This run uses the ASAP7 PDK with modified .lib files. The gates' delay, capacitance and power values were changed, so the results differ from those of the original ASAP7. The other PDK files (.lef, .gds, wire RC) are unchanged.

<file path="src/rtl/time_set_input_12.sv">
// rtl/time_set_input_12.sv - key-driven 12-hour time entry front end with commit strobe
//
// Purpose: debounces MODE/INC/DEC keys, walks hour/minute/second/AM-PM fields,
// and emits the edited time as 24-hour binary with a one-cycle load strobe.
//
// Ports:
//   clk, rst                        clock, synchronous active-high reset
//   key_mode, key_inc, key_dec      raw asynchronous keys, active-high
//   cur_hour/minute/second          running time, snapshot on entry to edit
//   set_active                      1 while editing or committing
//   set_field                       0=HOUR 1=MIN 2=SEC 3=AMPM (0 otherwise)
//   set_hour/minute/second/pm       edited time (hour in 24-hour form)
//   load                            one-cycle commit strobe

module time_set_input_12 #(
  parameter int DEBOUNCE_CYCLES = 16,
  parameter int TIMEOUT_CYCLES  = 1024
) (
  input  logic       clk,
  input  logic       rst,
  input  logic       key_mode,
  input  logic       key_inc,
  input  logic       key_dec,
  input  logic [4:0] cur_hour,
  input  logic [5:0] cur_minute,
  input  logic [5:0] cur_second,
  output logic       set_active,
  output logic [1:0] set_field,
  output logic [4:0] set_hour,
  output logic [5:0] set_minute,
  output logic [5:0] set_second,
  output logic       set_pm,
  output logic       load
);

  localparam int DCW = $clog2(DEBOUNCE_CYCLES + 1);
  localparam int TCW = $clog2(TIMEOUT_CYCLES + 1);

  typedef enum logic [2:0] {
    S_IDLE   = 3'd0,
    S_HOUR   = 3'd1,
    S_MIN    = 3'd2,
    S_SEC    = 3'd3,
    S_AMPM   = 3'd4,
    S_COMMIT = 3'd5
  } state_t;

  state_t state, state_next;

  // ---------------------------------------------------------------------------
  // Key conditioning. Bit 0 = MODE, 1 = INC, 2 = DEC.
  // Pipeline: 2 sync flops, DEBOUNCE_CYCLES equal samples, 1 registered edge
  // detect, so the press pulse lands on the (2+DEBOUNCE_CYCLES+1)-th edge
  // counting the edge that first samples the new raw level.
  // ---------------------------------------------------------------------------
  logic [2:0]     raw;
  logic [2:0]     sync1, sync2, db, db_d, press;
  logic [DCW-1:0] db_cnt [3];

  assign raw = {key_dec, key_inc, key_mode};

  always_ff @(posedge clk) begin
    if (rst) begin
      sync1 <= '0;
      sync2 <= '0;
      db    <= '0;
      db_d  <= '0;
      press <= '0;
      for (int i = 0; i < 3; i++) db_cnt[i] <= '0;
    end else begin
      sync1 <= raw;
      sync2 <= sync1;
      db_d  <= db;
      press <= db & ~db_d;
      for (int i = 0; i < 3; i++) begin
        if (sync2[i] != db[i]) begin
          // This sample is the DEBOUNCE_CYCLES-th consecutive differing one.
          if (db_cnt[i] == DCW'(DEBOUNCE_CYCLES - 1)) begin
            db[i]     <= sync2[i];
            db_cnt[i] <= '0;
          end else begin
            db_cnt[i] <= db_cnt[i] + 1'b1;
          end
        end else begin
          db_cnt[i] <= '0;
        end
      end
    end
  end

  // MODE wins over INC/DEC; INC and DEC together cancel each other.
  logic p_mode, p_inc, p_dec;
  assign p_mode = press[0];
  assign p_inc  = press[1] & ~press[2] & ~press[0];
  assign p_dec  = press[2] & ~press[1] & ~press[0];

  logic edit_state, accepted, timeout_hit;
  assign edit_state = (state == S_HOUR) || (state == S_MIN) ||
                      (state == S_SEC)  || (state == S_AMPM);
  assign accepted   = edit_state && (p_mode || p_inc || p_dec);

  // ---------------------------------------------------------------------------
  // Inactivity timeout: counts edit-state cycles since the last accepted press.
  // ---------------------------------------------------------------------------
  logic [TCW-1:0] tcnt;

  assign timeout_hit = edit_state && !accepted && (tcnt == TCW'(TIMEOUT_CYCLES - 1));

  always_ff @(posedge clk) begin
    if (rst || !edit_state || accepted) tcnt <= '0;
    else                                tcnt <= tcnt + 1'b1;
  end

  // ---------------------------------------------------------------------------
  // FSM: state register, next-state logic, output logic.
  // ---------------------------------------------------------------------------
  always_ff @(posedge clk) begin
    if (rst) state <= S_IDLE;
    else     state <= state_next;
  end

  always_comb begin
    state_next = state;
    case (state)
      S_IDLE:   if (p_mode) state_next = S_HOUR;
      S_HOUR:   if (p_mode) state_next = S_MIN;    else if (timeout_hit) state_next = S_IDLE;
      S_MIN:    if (p_mode) state_next = S_SEC;    else if (timeout_hit) state_next = S_IDLE;
      S_SEC:    if (p_mode) state_next = S_AMPM;   else if (timeout_hit) state_next = S_IDLE;
      S_AMPM:   if (p_mode) state_next = S_COMMIT; else if (timeout_hit) state_next = S_IDLE;
      S_COMMIT: state_next = S_IDLE;
      default:  state_next = S_IDLE;
    endcase
  end

  always_comb begin
    set_active = 1'b0;
    set_field  = 2'd0;
    load       = 1'b0;
    case (state)
      S_HOUR:   begin set_active = 1'b1; set_field = 2'd0; end
      S_MIN:    begin set_active = 1'b1; set_field = 2'd1; end
      S_SEC:    begin set_active = 1'b1; set_field = 2'd2; end
      S_AMPM:   begin set_active = 1'b1; set_field = 2'd3; end
      S_COMMIT: begin set_active = 1'b1; load = 1'b1; end
      default:  ;
    endcase
  end

  // ---------------------------------------------------------------------------
  // Edit registers. h12 resets to 12 AM so set_hour reads 0 after reset.
  // ---------------------------------------------------------------------------
  logic [3:0] h12;
  logic       pm;
  logic [5:0] edit_min, edit_sec;

  always_ff @(posedge clk) begin
    if (rst) begin
      h12      <= 4'd12;
      pm       <= 1'b0;
      edit_min <= 6'd0;
      edit_sec <= 6'd0;
    end else begin
      case (state)
        S_IDLE: begin
          if (p_mode) begin
            if (cur_hour == 5'd0 || cur_hour > 5'd23) begin
              h12 <= 4'd12;
              pm  <= 1'b0;
            end else if (cur_hour < 5'd12) begin
              h12 <= cur_hour[3:0];
              pm  <= 1'b0;
            end else if (cur_hour == 5'd12) begin
              h12 <= 4'd12;
              pm  <= 1'b1;
            end else begin
              h12 <= 4'(cur_hour - 5'd12);
              pm  <= 1'b1;
            end
            edit_min <= (cur_minute > 6'd59) ? 6'd0 : cur_minute;
            edit_sec <= (cur_second > 6'd59) ? 6'd0 : cur_second;
          end
        end
        S_HOUR: begin
          if (p_inc) h12 <= (h12 == 4'd12) ? 4'd1  : h12 + 4'd1;
          if (p_dec) h12 <= (h12 == 4'd1)  ? 4'd12 : h12 - 4'd1;
        end
        S_MIN: begin
          if (p_inc) edit_min <= (edit_min == 6'd59) ? 6'd0  : edit_min + 6'd1;
          if (p_dec) edit_min <= (edit_min == 6'd0)  ? 6'd59 : edit_min - 6'd1;
        end
        S_SEC: begin
          if (p_inc) edit_sec <= (edit_sec == 6'd59) ? 6'd0  : edit_sec + 6'd1;
          if (p_dec) edit_sec <= (edit_sec == 6'd0)  ? 6'd59 : edit_sec - 6'd1;
        end
        S_AMPM: begin
          if (p_inc || p_dec) pm <= ~pm;
        end
        default: ;
      endcase
    end
  end

  // 12-hour to 24-hour: 12 AM -> 0, 12 PM -> 12, other PM hours +12.
  always_comb begin
    set_hour = {1'b0, h12};
    if (pm) begin
      if (h12 != 4'd12) set_hour = {1'b0, h12} + 5'd12;
    end else begin
      if (h12 == 4'd12) set_hour = 5'd0;
    end
  end

  assign set_minute = edit_min;
  assign set_second = edit_sec;
  assign set_pm     = pm;

endmodule

</file>
<file path="config.mk">
export PLATFORM = asap7
export DESIGN_NAME = time_set_input_12
export DESIGN_NICKNAME = d
export VERILOG_FILES = /design/src/rtl/time_set_input_12.sv
export SDC_FILE = /design/constraint.sdc
export NUM_CORES = 1
export LEC_CHECK = 0
export BC_NLDM_LIB_FILES = /design/modified/asap7sc7p5t_AO_RVT_FF_nldm_211120.lib /design/modified/asap7sc7p5t_INVBUF_RVT_FF_nldm_220122.lib /design/modified/asap7sc7p5t_OA_RVT_FF_nldm_211120.lib /design/modified/asap7sc7p5t_SIMPLE_RVT_FF_nldm_211120.lib /design/modified/asap7sc7p5t_SEQ_RVT_FF_nldm_220123.lib
export CAP_MARGIN = 20
export CORE_ASPECT_RATIO = 0.8
export CORE_UTILIZATION = 45
export CORNER = BC
export CTS_BUF_LIST = BUFx4_ASAP7_75t_R
export CTS_CLUSTER_DIAMETER = 5
export DETAILED_ROUTE_END_ITERATION = 8
export DONT_BUFFER_PORTS = 1
export GPL_TIMING_DRIVEN = 0
export PLACE_DENSITY_LB_ADDON = 0.05
export SLEW_MARGIN = 20
export SYNTH_ARGS = -nofsm -noshare
export SYNTH_HDL_FRONTEND = slang
export SYNTH_SLANG_ARGS = --single-unit
</file>
<file path="constraint.sdc">
# times in ps, capacitances in fF
create_clock -name clk -period 461 [get_ports clk]
set_input_delay 23.05 -clock clk [delete_from_list [all_inputs] [get_ports clk]]
set_output_delay 23.05 -clock clk [all_outputs]
set_load 0.5 [all_outputs]
</file>
<file path="asap7_excerpts/config.mk">
# From asap7/config.mk (excerpt)
# A value set with ?= is a default, which the design's own settings replace.
export DONT_USE_CELLS          = *x1p*_ASAP7* *xp*_ASAP7*
export DONT_USE_CELLS          += SDF* ICG*
export IO_PLACER_H             ?= M4
export IO_PLACER_V             ?= M5
export PLACE_DENSITY ?= 0.60
export MIN_ROUTING_LAYER       ?= M2
export MIN_CLK_ROUTING_LAYER   ?= M4
export MAX_ROUTING_LAYER       ?= M7
</file>
<file path="asap7_excerpts/tech.lef">
# From asap7/lef/asap7_tech_1x_201209.lef (excerpt)
LAYER M2
  TYPE ROUTING ;
  DIRECTION HORIZONTAL ;
  WIDTH 0.018 ;
  PITCH 0.045 0.036 ;
END M2
LAYER M3
  TYPE ROUTING ;
  DIRECTION VERTICAL ;
  PITCH 0.036 ;
  WIDTH 0.018 ;
END M3
LAYER M4
  TYPE ROUTING ;
  DIRECTION HORIZONTAL ;
  PITCH 0.048 ;
  WIDTH 0.024 ;
END M4
LAYER M5
  TYPE ROUTING ;
  DIRECTION VERTICAL ;
  PITCH 0.048 ;
  WIDTH 0.024 ;
END M5
LAYER M6
  TYPE ROUTING ;
  DIRECTION HORIZONTAL ;
  PITCH 0.064 ;
  WIDTH 0.032 ;
END M6
LAYER M7
  TYPE ROUTING ;
  DIRECTION VERTICAL ;
  PITCH 0.064 ;
  WIDTH 0.032 ;
  TYPE ROUTING ;
  DIRECTION VERTICAL ;
END M7
# From asap7/lef/asap7sc7p5t_28_R_1x_220121a.lef (excerpt)
SITE asap7sc7p5t
  CLASS CORE ;
  SIZE 0.054 BY 0.270 ;
END asap7sc7p5t
</file>
<file path="asap7_excerpts/setRC.tcl">
# From asap7/setRC.tcl (excerpt)
# kohm/um and fF/um, for estimates until the routed wires are extracted.
set_layer_rc -layer M2 -resistance 4.62311E-02 -capacitance 1.84542E-01
set_layer_rc -layer M3 -resistance 3.63251E-02 -capacitance 1.53955E-01
set_layer_rc -layer M4 -resistance 2.03083E-02 -capacitance 1.89434E-01
set_layer_rc -layer M5 -resistance 1.93005E-02 -capacitance 1.71593E-01
set_layer_rc -layer M6 -resistance 1.18619E-02 -capacitance 1.76146E-01
set_layer_rc -layer M7 -resistance 1.25311E-02 -capacitance 1.47030E-01
set_wire_rc -signal -resistance 3.23151E-02 -capacitance 1.73323E-01
set_wire_rc -clock -resistance 5.13971E-02 -capacitance 1.44549E-01
</file>
<file path="asap7_excerpts/modified/cells.lib">
/* modified .lib: these are not the original PDK's values */
/* Excerpt of the modified library that the flow read. Cells: for some kinds of gate, the type with
   the most total area after synthesis of run 1. Some cells of the worst setup path after layout of
   run 1 are included. Some of that path's arcs have their delay table, with only the index points
   near the path's slews and loads. Of an arc's conditions, only those that set its delay on the
   path are kept. The other tables are samples, cut to their first index points. All files have the
   units and conditions of the first. Other cells, attributes and tables are omitted. */
/* /design/modified/asap7sc7p5t_AO_RVT_FF_nldm_211120.lib (modified) */
library (asap7sc7p5t_AO_RVT_FF_nldm_211120) {
  delay_model : table_lookup;
  capacitive_load_unit (1,ff);
  leakage_power_unit : "1pW";
  time_unit : "1ps";
  voltage_unit : "1V";
  input_threshold_pct_fall : 50;
  input_threshold_pct_rise : 50;
  nom_voltage : 0.77;
  output_threshold_pct_fall : 50;
  output_threshold_pct_rise : 50;
  slew_lower_threshold_pct_fall : 10;
  slew_lower_threshold_pct_rise : 10;
  slew_upper_threshold_pct_fall : 90;
  slew_upper_threshold_pct_rise : 90;
  lu_table_template (delay_template_7x7_x1) {
    variable_1 : input_net_transition;
    variable_2 : total_output_net_capacitance;
  }
  power_lut_template (power_template_7x7_x1) {
    variable_1 : input_transition_time;
    variable_2 : total_output_net_capacitance;
  }
  cell (AO21x1_ASAP7_75t_R) {
    area : 0.08748;
    leakage_power () {
      value : 104.979;
    }
    pin (Y) {
      direction : output;
      function : "(A1 * A2) + (B)";
      internal_power () {
        related_pin : "B";
        when : "(!A1 * !A2)";
        rise_power (power_template_7x7_x1) {
          index_1 ("5, 10, 20");
          index_2 ("0.72, 1.44");
          values ( \
            "0.0759834, 0.079558", \
            "0.072335, 0.0752764", \
            "0.0701988, 0.0728651" \
          );
        }
      }
    }
    pin (A1) {
      direction : input;
      capacitance : 0.75021;
      rise_capacitance : 0.75021;
      fall_capacitance : 0.740032;
    }
    pin (A2) {
      direction : input;
      capacitance : 0.767349;
      rise_capacitance : 0.767349;
      fall_capacitance : 0.767141;
    }
    pin (B) {
      direction : input;
      capacitance : 0.7677;
      rise_capacitance : 0.75845;
      fall_capacitance : 0.7677;
    }
  }
  cell (AO32x1_ASAP7_75t_R) {
    area : 0.11664;
    pin (Y) {
      direction : output;
      function : "(A1 * A2 * A3) + (B1 * B2)";
      timing () {
        related_pin : "B1";
        timing_sense : positive_unate;
        timing_type : combinational;
        when : "(A1 * A2 * !A3 * B2)";
        cell_fall (delay_template_7x7_x1) {
          index_1 ("5, 10, 20");
          index_2 ("0.72, 1.44");
          values ( \
            "21.044, 23.5532", \
            "22.3879, 24.924", \
            "25.5737, 28.1068" \
          );
        }
      }
    }
    pin (A1) {
      direction : input;
      capacitance : 0.672679;
      rise_capacitance : 0.66675;
      fall_capacitance : 0.672679;
    }
    pin (A2) {
      direction : input;
      capacitance : 0.568382;
      rise_capacitance : 0.568382;
      fall_capacitance : 0.564329;
    }
    pin (A3) {
      direction : input;
      capacitance : 0.626112;
      rise_capacitance : 0.626112;
      fall_capacitance : 0.621737;
    }
    pin (B1) {
      direction : input;
      capacitance : 0.58795;
      rise_capacitance : 0.587042;
      fall_capacitance : 0.58795;
    }
    pin (B2) {
      direction : input;
      capacitance : 0.536138;
      rise_capacitance : 0.536138;
      fall_capacitance : 0.529926;
    }
  }
}
/* /design/modified/asap7sc7p5t_INVBUF_RVT_FF_nldm_220122.lib (modified) */
library (asap7sc7p5t_INVBUF_RVT_FF_nldm_211120) {
  lu_table_template (delay_template_7x7_x1) {
    variable_1 : input_net_transition;
    variable_2 : total_output_net_capacitance;
  }
  cell (BUFx2_ASAP7_75t_R) {
    area : 0.0729;
    leakage_power () {
      value : 98.2858;
    }
    pin (Y) {
      direction : output;
      function : "A";
      timing () {
        related_pin : "A";
        timing_sense : positive_unate;
        timing_type : combinational;
        cell_rise (delay_template_7x7_x1) {
          index_1 ("5, 10, 20");
          index_2 ("1.44, 2.88, 5.76");
          values ( \
            "7.95646, 9.3904, 11.9331", \
            "8.9125, 10.3428, 12.887", \
            "10.6068, 12.0281, 14.5659" \
          );
        }
      }
    }
    pin (A) {
      direction : input;
      capacitance : 0.55396;
      rise_capacitance : 0.55396;
      fall_capacitance : 0.553638;
    }
  }
  cell (INVx1_ASAP7_75t_R) {
    area : 0.04374;
    leakage_power () {
      value : 38.161;
    }
    pin (Y) {
      direction : output;
      function : "!A";
      timing () {
        related_pin : "A";
        timing_sense : negative_unate;
        timing_type : combinational;
        cell_rise (delay_template_7x7_x1) {
          index_1 ("5, 10, 20");
          index_2 ("0.72, 1.44, 2.88");
          values ( \
            "3.1918, 4.40543, 6.78193", \
            "4.1001, 5.43889, 7.80468", \
            "5.38553, 7.16385, 9.96607" \
          );
        }
      }
    }
    pin (A) {
      direction : input;
      capacitance : 0.622182;
      rise_capacitance : 0.622147;
      fall_capacitance : 0.622182;
    }
  }
}
/* /design/modified/asap7sc7p5t_OA_RVT_FF_nldm_211120.lib (modified) */
library (asap7sc7p5t_OA_RVT_FF_nldm_211120) {
  lu_table_template (delay_template_7x7_x1) {
    variable_1 : input_net_transition;
    variable_2 : total_output_net_capacitance;
  }
  cell (OA21x2_ASAP7_75t_R) {
    area : 0.10206;
    leakage_power () {
      value : 134.968;
    }
    pin (Y) {
      direction : output;
      function : "(A1 * B) + (A2 * B)";
      timing () {
        related_pin : "A1";
        timing_sense : positive_unate;
        timing_type : combinational;
        cell_rise (delay_template_7x7_x1) {
          index_1 ("5, 10, 20");
          index_2 ("1.44, 2.88");
          values ( \
            "16.2535, 18.8833", \
            "17.7722, 20.4027", \
            "20.684, 23.2874" \
          );
        }
      }
    }
    pin (A1) {
      direction : input;
      capacitance : 0.680193;
      rise_capacitance : 0.671132;
      fall_capacitance : 0.680193;
    }
    pin (A2) {
      direction : input;
      capacitance : 0.713339;
      rise_capacitance : 0.713339;
      fall_capacitance : 0.713263;
    }
    pin (B) {
      direction : input;
      capacitance : 0.699953;
      rise_capacitance : 0.699953;
      fall_capacitance : 0.692177;
    }
  }
}
/* /design/modified/asap7sc7p5t_SIMPLE_RVT_FF_nldm_211120.lib (modified) */
library (asap7sc7p5t_SIMPLE_RVT_FF_nldm_250407) {
  lu_table_template (delay_template_7x7) {
    variable_1 : input_net_transition;
    variable_2 : total_output_net_capacitance;
  }
  power_lut_template (power_template_7x7) {
    variable_1 : input_transition_time;
    variable_2 : total_output_net_capacitance;
  }
  cell (AND3x1_ASAP7_75t_R) {
    area : 0.08748;
    cell_leakage_power : 115.423;
    leakage_power () {
      value : 115.423;
    }
    pin (Y) {
      direction : output;
      function : "(A * B * C)";
      timing () {
        related_pin : "A";
        timing_sense : positive_unate;
        timing_type : combinational;
        cell_rise (delay_template_7x7) {
          index_1 ("5, 10, 20");
          index_2 ("0.72, 1.44, 2.88");
          values ( \
            "11.8655, 13.7939, 17.0868", \
            "12.8114, 14.7291, 18.0169", \
            "14.6865, 16.6143, 19.9124" \
          );
        }
      }
      internal_power () {
        related_pin : "C";
        rise_power (power_template_7x7) {
          index_1 ("5, 10, 20");
          index_2 ("0.72, 1.44, 2.88");
          values ( \
            "0.224517, 0.230615, 0.237972", \
            "0.217897, 0.223929, 0.231309", \
            "0.211755, 0.2157, 0.222275" \
          );
        }
      }
    }
    pin (A) {
      direction : input;
      capacitance : 0.633722;
      rise_capacitance : 0.632849;
      fall_capacitance : 0.633722;
    }
    pin (B) {
      direction : input;
      capacitance : 0.594074;
      rise_capacitance : 0.594074;
      fall_capacitance : 0.583238;
    }
    pin (C) {
      direction : input;
      capacitance : 0.626054;
      rise_capacitance : 0.626054;
      fall_capacitance : 0.614474;
    }
  }
  cell (MAJx2_ASAP7_75t_R) {
    area : 0.13122;
    cell_leakage_power : 267.414;
    leakage_power () {
      value : 267.414;
    }
    pin (Y) {
      direction : output;
      function : "(A * B) + (A * C) + (B * C)";
      timing () {
        related_pin : "A";
        timing_sense : positive_unate;
        timing_type : combinational;
        cell_rise (delay_template_7x7) {
          index_1 ("5, 10");
          index_2 ("1.44, 2.88, 5.76");
          values ( \
            "8.87527, 10.2484, 12.5974", \
            "9.64664, 11.0176, 13.3609" \
          );
        }
      }
    }
    pin (A) {
      direction : input;
      capacitance : 0.7393;
      rise_capacitance : 0.7393;
      fall_capacitance : 0.738957;
    }
    pin (B) {
      direction : input;
      capacitance : 1.40078;
      rise_capacitance : 1.38841;
      fall_capacitance : 1.40078;
    }
    pin (C) {
      direction : input;
      capacitance : 1.20631;
      rise_capacitance : 1.20345;
      fall_capacitance : 1.20631;
    }
  }
  cell (NAND2x1_ASAP7_75t_R) {
    area : 0.08748;
    cell_leakage_power : 154.078;
    leakage_power () {
      value : 154.078;
    }
    pin (Y) {
      direction : output;
      function : "(!A) + (!B)";
      timing () {
        related_pin : "A";
        timing_sense : negative_unate;
        timing_type : combinational;
        cell_rise (delay_template_7x7) {
          index_1 ("5, 10");
          index_2 ("0.72, 1.44, 2.88");
          values ( \
            "4.42032, 5.5616, 7.7801", \
            "5.35457, 6.50267, 8.73628" \
          );
        }
      }
    }
    pin (A) {
      direction : input;
      capacitance : 1.06819;
      rise_capacitance : 1.06819;
      fall_capacitance : 1.03486;
    }
    pin (B) {
      direction : input;
      capacitance : 1.06974;
      rise_capacitance : 1.06815;
      fall_capacitance : 1.06974;
    }
  }
  cell (NOR2x1_ASAP7_75t_R) {
    area : 0.08748;
    cell_leakage_power : 82.5712;
    leakage_power () {
      value : 82.5712;
    }
    pin (Y) {
      direction : output;
      function : "(!A * !B)";
      timing () {
        related_pin : "A";
        timing_sense : negative_unate;
        timing_type : combinational;
        cell_rise (delay_template_7x7) {
          index_1 ("5, 10, 20");
          index_2 ("0.72, 1.44");
          values ( \
            "4.11866, 5.26536", \
            "4.85846, 6.04176", \
            "5.81156, 7.22238" \
          );
        }
      }
    }
    pin (A) {
      direction : input;
      capacitance : 0.958707;
      rise_capacitance : 0.92642;
      fall_capacitance : 0.958707;
    }
    pin (B) {
      direction : input;
      capacitance : 0.971687;
      rise_capacitance : 0.971687;
      fall_capacitance : 0.969962;
    }
  }
  cell (OR3x1_ASAP7_75t_R) {
    area : 0.08748;
    cell_leakage_power : 103.386;
    leakage_power () {
      value : 103.386;
    }
    pin (Y) {
      direction : output;
      function : "(A) + (B) + (C)";
    }
    pin (A) {
      direction : input;
      capacitance : 0.784434;
      rise_capacitance : 0.784434;
      fall_capacitance : 0.78296;
    }
    pin (B) {
      direction : input;
      capacitance : 0.735824;
      rise_capacitance : 0.721752;
      fall_capacitance : 0.735824;
    }
    pin (C) {
      direction : input;
      capacitance : 0.775522;
      rise_capacitance : 0.759796;
      fall_capacitance : 0.775522;
    }
  }
  cell (OR3x2_ASAP7_75t_R) {
    area : 0.10206;
    pin (Y) {
      direction : output;
      function : "(A) + (B) + (C)";
      timing () {
        related_pin : "C";
        timing_sense : positive_unate;
        timing_type : combinational;
        cell_fall (delay_template_7x7) {
          index_1 ("10, 20, 40");
          index_2 ("1.44, 2.88");
          values ( \
            "23.2978, 25.9828", \
            "24.8612, 27.5426", \
            "27.5799, 30.3182" \
          );
        }
      }
    }
    pin (A) {
      direction : input;
      capacitance : 0.785485;
      rise_capacitance : 0.785485;
      fall_capacitance : 0.784243;
    }
    pin (B) {
      direction : input;
      capacitance : 0.735761;
      rise_capacitance : 0.72155;
      fall_capacitance : 0.735761;
    }
    pin (C) {
      direction : input;
      capacitance : 0.77209;
      rise_capacitance : 0.756442;
      fall_capacitance : 0.77209;
    }
  }
  cell (OR4x2_ASAP7_75t_R) {
    area : 0.11664;
    pin (Y) {
      direction : output;
      function : "(A) + (B) + (C) + (D)";
      timing () {
        related_pin : "D";
        timing_sense : positive_unate;
        timing_type : combinational;
        cell_fall (delay_template_7x7) {
          index_1 ("10, 20, 40, 80");
          index_2 ("2.88, 5.76");
          values ( \
            "32.8341, 37.655", \
            "34.1818, 39.0062", \
            "36.6042, 41.4333", \
            "40.2298, 45.208" \
          );
        }
      }
    }
    pin (A) {
      direction : input;
      capacitance : 0.788344;
      rise_capacitance : 0.788344;
      fall_capacitance : 0.786966;
    }
    pin (B) {
      direction : input;
      capacitance : 0.736764;
      rise_capacitance : 0.722728;
      fall_capacitance : 0.736764;
    }
    pin (C) {
      direction : input;
      capacitance : 0.73402;
      rise_capacitance : 0.719384;
      fall_capacitance : 0.73402;
    }
    pin (D) {
      direction : input;
      capacitance : 0.755658;
      rise_capacitance : 0.739216;
      fall_capacitance : 0.755658;
    }
  }
  cell (OR5x1_ASAP7_75t_R) {
    area : 0.11664;
    pin (Y) {
      direction : output;
      function : "(A) + (B) + (C) + (D) + (E)";
      timing () {
        related_pin : "A";
        timing_sense : positive_unate;
        timing_type : combinational;
        cell_fall (delay_template_7x7) {
          index_1 ("20, 40");
          index_2 ("2.88, 5.76");
          values ( \
            "33.7186, 41.5396", \
            "38.3852, 46.2017" \
          );
        }
      }
    }
    pin (A) {
      direction : input;
      capacitance : 0.680808;
      rise_capacitance : 0.680808;
      fall_capacitance : 0.678523;
    }
    pin (B) {
      direction : input;
      capacitance : 0.626974;
      rise_capacitance : 0.613301;
      fall_capacitance : 0.626974;
    }
    pin (C) {
      direction : input;
      capacitance : 0.624569;
      rise_capacitance : 0.610232;
      fall_capacitance : 0.624569;
    }
    pin (D) {
      direction : input;
      capacitance : 0.625056;
      rise_capacitance : 0.609606;
      fall_capacitance : 0.625056;
    }
    pin (E) {
      direction : input;
      capacitance : 0.673979;
      rise_capacitance : 0.657545;
      fall_capacitance : 0.673979;
    }
  }
  cell (XNOR2x2_ASAP7_75t_R) {
    area : 0.16038;
    cell_leakage_power : 230.004;
    leakage_power () {
      value : 230.004;
    }
    pin (Y) {
      direction : output;
      function : "(A * B) + (!A * !B)";
      timing () {
        related_pin : "A";
        timing_sense : non_unate;
        timing_type : combinational;
        cell_rise (delay_template_7x7) {
          index_1 ("5, 10");
          index_2 ("1.44, 2.88");
          values ( \
            "18.0397, 20.0123", \
            "19.0449, 21.0222" \
          );
        }
      }
    }
    pin (A) {
      direction : input;
      capacitance : 0.984838;
      rise_capacitance : 0.979005;
      fall_capacitance : 0.984838;
    }
    pin (B) {
      direction : input;
      capacitance : 0.923049;
      rise_capacitance : 0.923049;
      fall_capacitance : 0.835577;
    }
  }
}
/* /design/modified/asap7sc7p5t_SEQ_RVT_FF_nldm_220123.lib (modified) */
library (asap7sc7p5t_SEQ_RVT_FF_nldm_220123) {
  lu_table_template (delay_template_7x7) {
    variable_1 : input_net_transition;
    variable_2 : total_output_net_capacitance;
  }
  power_lut_template (passive_power_template_7x1) {
    variable_1 : input_transition_time;
  }
  cell (DFFHQNx1_ASAP7_75t_R) {
    area : 0.2916;
    leakage_power () {
      value : 194.4;
    }
    pin (QN) {
      direction : output;
      function : "IQN";
      timing () {
        related_pin : "CLK";
        timing_sense : non_unate;
        timing_type : rising_edge;
        cell_fall (delay_template_7x7) {
          index_1 ("5, 10, 20");
          index_2 ("1.44, 2.88, 5.76");
          values ( \
            "27.5575, 32.0054, 38.8276", \
            "28.7342, 33.1831, 40.0046", \
            "30.8255, 35.2698, 42.0934" \
          );
        }
      }
    }
    pin (CLK) {
      direction : input;
      capacitance : 0.657733;
      rise_capacitance : 0.651986;
      fall_capacitance : 0.657733;
      internal_power () {
        when : "(!D * !QN)";
        fall_power (passive_power_template_7x1) {
          index_1 ("5, 10");
          values ( \
            "0.401466, 0.398225" \
          );
        }
      }
    }
    pin (D) {
      direction : input;
      capacitance : 0.782901;
      rise_capacitance : 0.782901;
      fall_capacitance : 0.780263;
    }
    ff (IQN,IQNN) {
      clocked_on : "CLK";
      next_state : "!D";
    }
  }
}
</file>
# results with the modified .lib
Use of the excerpt's cells after synthesis of run 1
{"lib_cell": "DFFHQNx1", "count": 61, "total_area_um2": 17.788}
{"lib_cell": "AND3x1", "count": 47, "total_area_um2": 4.112}
{"lib_cell": "AO21x1", "count": 26, "total_area_um2": 2.274}
{"lib_cell": "BUFx2", "count": 30, "total_area_um2": 2.187}
{"lib_cell": "NAND2x1", "count": 24, "total_area_um2": 2.100}
{"lib_cell": "XNOR2x2", "count": 13, "total_area_um2": 2.085}
{"lib_cell": "OR3x1", "count": 22, "total_area_um2": 1.925}
{"lib_cell": "NOR2x1", "count": 20, "total_area_um2": 1.750}
{"lib_cell": "INVx1", "count": 38, "total_area_um2": 1.662}
{"lib_cell": "OA21x2", "count": 16, "total_area_um2": 1.633}
{"lib_cell": "AO32x1", "count": 5, "total_area_um2": 0.583}
{"lib_cell": "OR5x1", "count": 4, "total_area_um2": 0.467}
{"lib_cell": "OR3x2", "count": 2, "total_area_um2": 0.204}
{"lib_cell": "MAJx2", "count": 1, "total_area_um2": 0.131}
{"lib_cell": "OR4x2", "count": 1, "total_area_um2": 0.117}
{"lib_cell": "other types (18)", "count": 121, "total_area_um2": 13.778}
{"lib_cell": "all cells", "count": 431, "total_area_um2": 52.794}

Slew, load and delay along the final worst setup path of run 1
Loads are pin plus wire capacitance. Wire resistance can move a delay away from a plain table lookup.
{"block": "layout_launch", "path_type": "register to register", "launch_clock_arrival_ps": 28.4}
{"lib_cell": "DFFHQNx1", "pins": "CLK to QN", "edge_in_out": "rise to fall", "input_wire_delay_ps": 0.0, "in_slew_ps": 12.3, "output_load_fF": 4.69, "arc_delay_ps": 37.8, "t_out_ps": 66.3}
{"lib_cell": "OR5x1", "pins": "A to Y", "edge_in_out": "fall to fall", "input_wire_delay_ps": 0.2, "in_slew_ps": 27.0, "output_load_fF": 4.43, "arc_delay_ps": 39.3, "t_out_ps": 105.7}
{"lib_cell": "OR4x2", "pins": "D to Y", "edge_in_out": "fall to fall", "input_wire_delay_ps": 0.5, "in_slew_ps": 29.4, "output_load_fF": 3.43, "arc_delay_ps": 36.1, "t_out_ps": 142.3}
{"lib_cell": "OR3x2", "pins": "C to Y", "edge_in_out": "fall to fall", "input_wire_delay_ps": 0.3, "in_slew_ps": 16.4, "output_load_fF": 2.57, "arc_delay_ps": 26.3, "t_out_ps": 169.0}
{"lib_cell": "OR3x2", "pins": "C to Y", "edge_in_out": "fall to fall", "input_wire_delay_ps": 0.3, "in_slew_ps": 12.2, "output_load_fF": 2.66, "arc_delay_ps": 25.7, "t_out_ps": 195.0}
{"lib_cell": "AO32x1", "pins": "B1 to Y", "edge_in_out": "fall to fall", "input_wire_delay_ps": 0.3, "in_slew_ps": 12.6, "output_load_fF": 1.12, "arc_delay_ps": 24.6, "t_out_ps": 219.8}
{"block": "layout_capture", "arrival_time_ps": 220.0, "required_ps": 488.2, "slack_ps": 268.2}

# results with the modified .lib
==> impl_metrics.py, run 1 <==
metrics = {
    "yosys": {
        "syn_area_um2": 52.8,
        "ys_types": 33,
        "ys.flop_type": "DFFHQNx1",
        "synth_cells": 431,
        "synth_warnings": 1,
        "synthArstFlopShare_pct": 0,
        "synth_nets": 453,
        "avgSynthCellArea_um2": 0.122,
        "ys_ff_latch": 61,
        "ys_seq_area_share_pct": 33.7,
    },
    "routing": {
        "vias": 3805,
        "via_per_inst": 7.28,
        "ant_nets": 0,
        "drt-initial-drc-count": 83,
        "routedWlPerCell_um": 1.98,
        "routed_wirelength_mm": 1.04,
        "drc": 0,
        "dr.pass1.iters": 3,
    },
    "floorplan": {
        "rows": 35,
        "ioPinCount": 44,
        "die_y_um": 11.7,
        "initial_core_util_pct": 46.4,
        "core-area_um2": 114,
        "die-area_um2": 165,
        "die_width_um": 14.1,
    },
    "layout": {
        "diodes": 0,
        "layout-drive-gt1-share_pct": 32.5,
        "final_common_cell": "DFFHQNx1",
        "seq_area_um2": 17.8,
        "layout_common_cells": "DFFHQNx1, AND3x1, INVx1, BUFx2, AND2x2",
        "multi_input_area_um2": 31.2,
        "final_cells": 523,
        "num-nets-final": 470,
        "nFillCells": 628,
        "area_growth_pct": 8.95,
    },
    "clock_network": {
        "ctsHoldBuffers": 5,
        "htreeDepth": 3,
        "path_clk_slew_ps": 13,
        "root_buffer": "BUFx4",
        "postCtsSetupBuffers": 0,
        "tritoncts": "done",
        "post_cts_resized": 0,
        "cts_buffers": 9,
        "clock_latency_ps": 29,
        "cts.sinks": 61,
        "clk_path_buf_depth": 2,
    },
    "grt": {
        "grt_pass1_vias": 3395,
        "grt_overflow": 0,
        "grt_pass1_wl_mm": 1.64,
        "track_usage_pct": 7.78,
        "grt_max_degree": 13,
    },
    "placement": {
        "io_buffer_count": 0,
        "dp_hpwl_um": 775,
        "dp.cells": 501,
        "gp_congestion": 0.567,
    },
    "worst_setup_path": {
        "crit_type": "register to register",
        "crit_path_end_kind": "register",
        "crit_fanout": 5,
        "rrSetupSlack_ps": 268,
        "crit_path_start_kind": "register",
        "cp.required_ps": 488,
        "crit_arrival_ps": 220,
    },
    "job": {
        "maxCapViolations": 0,
    },
    "sta": {
        "fin_crit_sh_pct": 41.8,
        "relSlewSlack_pct": 82.7,
        "setup_viol": 0,
        "max_freq_mhz": 5190,
        "worst_slew_pin_slew_ps": 55.3,
        "finalSetupTns_ps": 0,
        "rsz0062_at_grt": "false",
        "period_minus_slack_ps": 193,
        "slew_viol_final": 0,
        "hold_viol": 0,
        "clock_skew_ps": 2.52,
    },
    "hold_path": {
        "worstHoldPathType": "input pin to register",
    },
    "power": {
        "leakagePower_uw": 0.0550,
        "peakVddDrop_uv": 1440,
        "p_per_area_mw_per_mm2": 4630,
    },
    "run_status": {
        "status": "completed",
    },
}
## registers in the layout, indices dropped and copies added, names as in the netlist
signal      flops
press           3
db_cnt         15
state           3
db_d            3
set_second      6
sync2           3
h12             4
sync1           3
tcnt           11
db              3
set_pm          1
set_minute      6
## metrics by stage
step / util (%) / cell area [µm²] / total power, µW / hold slack [ps] / worst slack [ps]
2_1_floorplan: - / 52.8 / 126 / 22.9 / 273
3_3_place_gp: 48.2 / 54.8 / 128 / 23.2 / 264
3_5_place_dp: 48.2 / 54.8 / 128 / 23.3 / 264
4_1_cts: 50.5 / 57.4 / 270 / 0.200 / 268
5_1_grt: 50.5 / 57.5 / 276 / 5.67 / 263
6_report: 50.5 / 57.5 / 266 / 6.97 / 268
## worst paths after layout
path | start | to | cells after the start
min reg2reg | sync1[1]$_SDFF_PP0_ | sync2[1]$_SDFF_PP0_ | 1
max reg2reg | tcnt[0]$_SDFF_PP0_ | state[2]$_SDFFE_PP0P_ | 5
max | tcnt[0]$_SDFF_PP0_ | state[2]$_SDFFE_PP0P_ | 5
min | key_mode | sync1[0]$_SDFF_PP0_ | 3
## where the power goes
group | internal (µW) | leakage (µW) | switching, µW
Sequential | 110 | 0.0128 | 0.871
Combinational | 5.90 | 0.0407 | 8.03
Clock | 39.9 | 0.00148 | 101
## final cells by class
class / instances / area share, %
Buffer: 30 / 3.80
Clock buffer: 9 / 1.60
Clock inverter: 7 / 2.31
Inverter: 38 / 2.89
Multi-Input combinational cell: 302 / 54.2
Sequential cell: 61 / 30.9
Tap cell: 70 / 3.55
Timing Repair Buffer: 6 / 0.760
## critical path, cell delays in order (launching register included)
cell and delay, ps:
DFFHQNx1 38, OR5x1 39, OR4x2 36, OR3x2 26, OR3x2 26, AO32x1 25
## layer usage
metal	global-route usage [%]	wire (µm)	up-vias
M1	-	-	1546
M2	19.6	462	2028
M3	13.6	438	202
M4	3.35	113	29
M5	1.61	23	0
M6	0	0	0
M7	0	0	-
## cells in the mapped netlist, types with 6 or more instances
cell | count | share of area (%)
DFFHQNx1 | 61 | 34
AND3x1 | 47 | 7.8
INVx1 | 38 | 3.1
BUFx2 | 30 | 4.1
AND2x2 | 29 | 4.8
AO21x1 | 26 | 4.3
NAND2x1 | 24 | 4.0
OR3x1 | 22 | 3.6
NOR2x1 | 20 | 3.3
OA21x2 | 16 | 3.1
AND4x1 | 14 | 2.7
XNOR2x2 | 13 | 3.9
OAI21x1 | 12 | 2.7
AO221x1 | 10 | 2.8
OA211x2 | 10 | 2.2
OR2x2 | 9 | 1.5
XOR2x2 | 9 | 2.7
OR4x1 | 8 | 1.5
AND5x1 | 6 | 1.3
## kinds of logic (layout without fill, tap and decap cells)
| kind of cell | Yosys count | after routing | share of synthesized area [%] |
|---|---|---|---|
| xor+xnor | 22 | 22 | 6.68 |
| simple gates | 191 | 191 | 33.3 |
| flops | 61 | 61 | 33.7 |
| buf+inv | 68 | 90 | 7.29 |
| fa+ha+maj | 1 | 1 | 0.249 |
| compound gates | 88 | 88 | 18.8 |
Power figures use the tool's default switching activity.
==> run 2, diff against run 1 <==
- clock period: 461 -> 190 ps (I/O delays scaled with it)
# results with the modified .lib
==> run 2 against run 1 <==
Effect of this change: register-to-register slack worse by 260 ps; utilization is 0.78 points higher; sequential cell count stayed put; die area stayed put; hold slack worse by 6.5 ps; global-route usage is 0.061 points higher; setup slack worse by 260 ps; largest cell class unchanged; via count is 1.1% higher; first-iteration DRC count is 3.6% lower; critical path depth stayed put; clock power is 140% higher.
==> impl_metrics.py, run 2 (same netlist as run 1, synthesis figures left out) <==
metrics = {
    "run_status": {
        "status": "completed",
    },
    "clock_network": {
        "cts_buffers": 9,
        "path_clk_slew_ps": 13,
        "clk_path_buf_depth": 2,
        "htreeDepth": 3,
        "tritoncts": "done",
        "cts.sinks": 61,
        "clock_latency_ps": 29,
        "root_buffer": "BUFx4",
    },
    "routing": {
        "via_per_inst": 7.19,
        "drc": 0,
        "vias": 3848,
        "drt-m2-wl_um": 455,
        "routed_wirelength_mm": 1.05,
        "route.m3.wl_um": 450,
        "dr.pass1.iters": 5,
        "drt-initial-drc-count": 80,
        "routedWlPerCell_um": 1.96,
        "wl_m4_um": 122,
        "ant_nets": 0,
    },
    "worst_setup_path": {
        "cp-startpoint": "tcnt[0]$_SDFF_PP0_",
        "critPathBufInv": 0,
        "crit_path_end_kind": "register",
        "crit_fanout": 5,
        "crit_top_cell": "OR3x2",
        "crit_type": "register to register",
        "reg2reg_from": "tcnt[0]$_SDFF_PP0_",
        "crit_arrival_ps": 212,
        "timing.critical_path.slowest_cell_delay_ps": 38,
        "cp_slowest_cell": "DFFHQNx1",
        "rrSetupSlack_ps": 6,
        "cp.required_ps": 217,
        "critPathTopFamily": "simple AND/OR/NAND/NOR gates",
        "crit_path_start_kind": "register",
        "path_cells": "OR5x1 > OR4x2 > OR3x2 > OR3x2 > AO32x1",
    },
    "floorplan": {
        "core-area_um2": 114,
        "die_y_um": 11.7,
        "rows": 35,
        "die_width_um": 14.1,
        "ioPinCount": 44,
        "die-area_um2": 165,
        "initial_core_util_pct": 46.4,
    },
    "placement": {
        "gp_congestion": 0.567,
        "io_buffer_count": 0,
        "dpl_cell_area_um2": 54.8,
        "dp.cells": 501,
        "dp_hpwl_um": 775,
        "dp_worst_setup_slack_ps": -6.59,
    },
    "sta": {
        "finalSetupTns_ps": 0,
        "fin_crit_sh_pct": 97.0,
        "clock_skew_ps": 2.53,
        "setup_viol": 0,
        "slew_viol_final": 0,
        "max_freq_mhz": 5420,
        "period_minus_slack_ps": 184,
        "finalWorstSetupSlack_ps": 5.66,
        "hold_viol": 0,
        "worst_slew_pin_slew_ps": 55.5,
        "relSlewSlack_pct": 82.6,
        "rsz0062_at_grt": "false",
    },
    "layout": {
        "layout_common_cells": "DFFHQNx1, BUFx2, AND3x1, INVx1, AND2x2",
        "layout-drive-gt1-share_pct": 34.2,
        "final_cells": 535,
        "largest_reg_flops": 15,
        "area_growth_pct": 10.6,
        "final_common_cell": "DFFHQNx1",
        "fin_area_um2": 58.4,
        "reg_top3": "db_cnt (15), tcnt (11)",
        "regMostFlops": "db_cnt",
        "final_util_pct": 51.3,
        "diodes": 0,
        "num-nets-final": 482,
    },
    "grt": {
        "grt_overflow": 0,
        "grt_pass1_wl_mm": 1.65,
        "grt_max_degree": 13,
        "grt_pass1_vias": 3459,
        "track_usage_pct": 7.84,
    },
    "hold_path": {
        "worstHoldPathType": "input pin to register",
        "hp-start": "cur_second[5]",
    },
    "power": {
        "leakagePower_uw": 0.0558,
        "peakVddDrop_uv": 3520,
        "p_per_area_mw_per_mm2": 11100,
    },
    "job": {
        "maxCapViolations": 0,
    },
}
==> run 2: layer usage <==
layer  global-route usage (%)  share of wire (%)
M4                       3.30                 12
M3                       13.9                 43
M5                       1.61                2.1
M6                          0                  0
M2                       19.7                 43
M7                          0                  0
==> run 2: worst register-to-register path: cells and delay by family, from the launching register on <==
family | cells | stage delay, ps
simple gates | 4 | 120
flops | 1 | 38
compound gates | 1 | 25
==> run 2: per-stage QoR <==
stage	total power (µW)	hold slack, ps
floorplan	306	10.9
global placement	311	11.1
detailed placement	311	11.0
CTS	658	0.0173
global route	675	0.102
finish	650	0.430
==> run 2: what timing repair did <==
action	CTS	global route
gates resized for setup	0	0
setup buffers	1	0
endpoints found under the hold margin	8	2
endpoints found under the setup margin	1	0
hold buffers	15	2
==> run 2: power by group <==
group | internal, µW | switching (µW)
clock network | 96.9 | 246
logic | 16.9 | 20.9
registers | 268 | 2.11
==> run 2: final timing paths <==
kind,to,cells past startpoint
setup / recovery,state[2]$_SDFFE_PP0P_,5
hold / removal,set_second[5]$_SDFFE_PP0P_,3
setup reg to reg,state[2]$_SDFFE_PP0P_,5
hold reg to reg,sync2[1]$_SDFF_PP0_,1
==> run 2: cell type report <==
class / count / area (µm²)
multi-input combinational: 302 / 31.2
inverter: 38 / 1.66
fill: 627 / 55.4
clock buffer: 9 / 0.919
clock inverter: 7 / 1.33
tap: 70 / 2.04
timing repair buffer: 18 / 1.33
sequential: 61 / 17.8
buffer: 30 / 2.19
==> run 3, diff against run 2 <==
- CELL_PAD_IN_SITES_DETAIL_PLACEMENT: not set -> 1
- CELL_PAD_IN_SITES_GLOBAL_PLACEMENT: not set -> 1
# results with the modified .lib
==> run 3 against run 2 <==
Effect of this change: sequential share of layout area is essentially flat; via count grew 0.99%; cell area grew 0.12%; non-clock buffer count grew 1; largest power group unchanged.
==> impl_metrics.py, run 3 (same netlist as run 1, synthesis figures left out) <==
metrics = {
    "worst_setup_path": {
        "crit_arrival_ps": 212,
        "crit_path_start_kind": "register",
        "crit_type": "register to register",
        "crit_path_end_kind": "register",
        "timing.critical_path.slowest_cell_delay_ps": 38,
        "reg2reg_from": "tcnt[0]$_SDFF_PP0_",
        "cp-startpoint": "tcnt[0]$_SDFF_PP0_",
        "crit_top_cell": "OR3x2",
        "crit_fanout": 5,
        "cp_slowest_cell": "DFFHQNx1",
        "cp.required_ps": 217,
        "path_cells": "OR5x1 > OR4x2 > OR3x2 > OR3x2 > AO32x1",
    },
    "layout": {
        "layout-drive-gt1-share_pct": 34.3,
        "final_common_cell": "DFFHQNx1",
        "num-nets-final": 483,
        "reg_top3": "db_cnt (15), tcnt (11)",
        "diodes": 0,
        "final_util_pct": 51.4,
        "layout_common_cells": "DFFHQNx1, BUFx2, AND3x1, INVx1, AND2x2",
        "largest_reg_flops": 15,
        "regMostFlops": "db_cnt",
        "area_growth_pct": 10.8,
    },
    "routing": {
        "via_per_inst": 7.25,
        "route.m3.wl_um": 522,
        "drt-initial-drc-count": 97,
        "dr.pass1.iters": 4,
        "routedWlPerCell_um": 2.10,
        "wl_m4_um": 98,
        "drt-m2-wl_um": 473,
        "vias": 3886,
        "ant_nets": 0,
        "drc": 0,
        "routed_wirelength_mm": 1.13,
    },
    "sta": {
        "fin_crit_sh_pct": 97.1,
        "slew_viol_final": 0,
        "hold_viol": 0,
        "setup_viol": 0,
        "finalSetupTns_ps": 0,
        "relSlewSlack_pct": 82.0,
        "clock_skew_ps": 2.21,
        "worst_slew_pin_slew_ps": 57.6,
        "timing.hold.ws_ps": 1.60,
        "rsz0062_at_grt": "false",
        "max_freq_mhz": 5420,
        "period_minus_slack_ps": 184,
    },
    "run_status": {
        "status": "completed",
    },
    "clock_network": {
        "htreeDepth": 3,
        "tritoncts": "done",
        "clock_latency_ps": 29,
        "cts.sinks": 61,
        "root_buffer": "BUFx4",
        "cts_buffers": 9,
        "path_clk_slew_ps": 13,
        "clk_path_buf_depth": 2,
        "post_cts_resized": 0,
    },
    "power": {
        "leakagePower_uw": 0.0558,
        "peakVddDrop_uv": 4960,
        "p_per_area_mw_per_mm2": 11200,
    },
    "hold_path": {
        "hp-start": "cur_second[5]",
        "worstHoldPathType": "input pin to register",
    },
    "floorplan": {
        "ioPinCount": 44,
        "die-area_um2": 165,
        "initial_core_util_pct": 46.4,
        "die_y_um": 11.7,
        "die_width_um": 14.1,
        "rows": 35,
        "core-area_um2": 114,
    },
    "placement": {
        "io_buffer_count": 0,
        "gp_congestion": 0.559,
        "dp_hpwl_um": 831,
    },
    "grt": {
        "grt_overflow": 0,
        "grt_pass1_vias": 3729,
        "grt_max_degree": 13,
        "track_usage_pct": 8.67,
        "grt_pass1_wl_mm": 1.82,
    },
    "job": {
        "maxCapViolations": 0,
    },
}
[run 3: worst max-delay path: cells and delay by family (launching register included)]
| family | cells | cell delay, ps |
|---|---|---|
| DFF | 1 | 38 |
| and+or+nand+nor | 4 | 120 |
| AOI/OAI and AO/OA | 1 | 24 |
[run 3: where the power goes]
part	switching [µW]	internal [µW]
Combinational	21.1	17.1
Clock	250	97.0
Sequential	2.21	268
Total	273	382
[run 3: what timing repair did]
| action | 4_1_cts | 5_1_grt |
|---|---|---|
| setup endpoints to repair | 1 | 0 |
| setup buffers | 1 | 0 |
| hold endpoints to repair | 8 | 2 |
| hold buffers | 16 | 2 |
[run 3: metal layers]
layer	part of all wire [%]	track usage (%)
M7	0	0
M6	0	0
M5	2.8	2.19
M4	8.7	2.99
M3	46	16.4
M2	42	20.7
[run 3: final cells by class]
class                           instances  area [µm²]
Timing Repair Buffer                   19        1.40
Buffer                                 30        2.19
Inverter                               38        1.66
Fill cell                             824        55.3
Clock buffer                            9       0.919
Tap cell                               70        2.04
Clock inverter                          7        1.33
Multi-Input combinational cell        302        31.2
Sequential cell                        61        17.8
[run 3: stage by stage]
step / power, µW / std cells / instance area [µm²] / setup WS, ps
2_1_floorplan: 306 / 431 / 52.8 / 2.49
3_3_place_gp: 311 / 501 / 54.8 / -6.09
3_5_place_dp: 311 / 501 / 54.8 / -6.90
4_1_cts: 660 / 534 / 58.3 / 5.77
5_1_grt: 678 / 536 / 58.5 / 0.763
6_report: 655 / 536 / 58.5 / 5.54
[run 3: worst paths after layout]
check	endpoint	slack, ps	cells past startpoint
setup / recovery	state[2]$_SDFFE_PP0P_	6	5
hold / removal	set_second[5]$_SDFFE_PP0P_	2	3
setup reg to reg	state[2]$_SDFFE_PP0P_	6	5
hold reg to reg	sync2[2]$_SDFF_PP0_	23	1
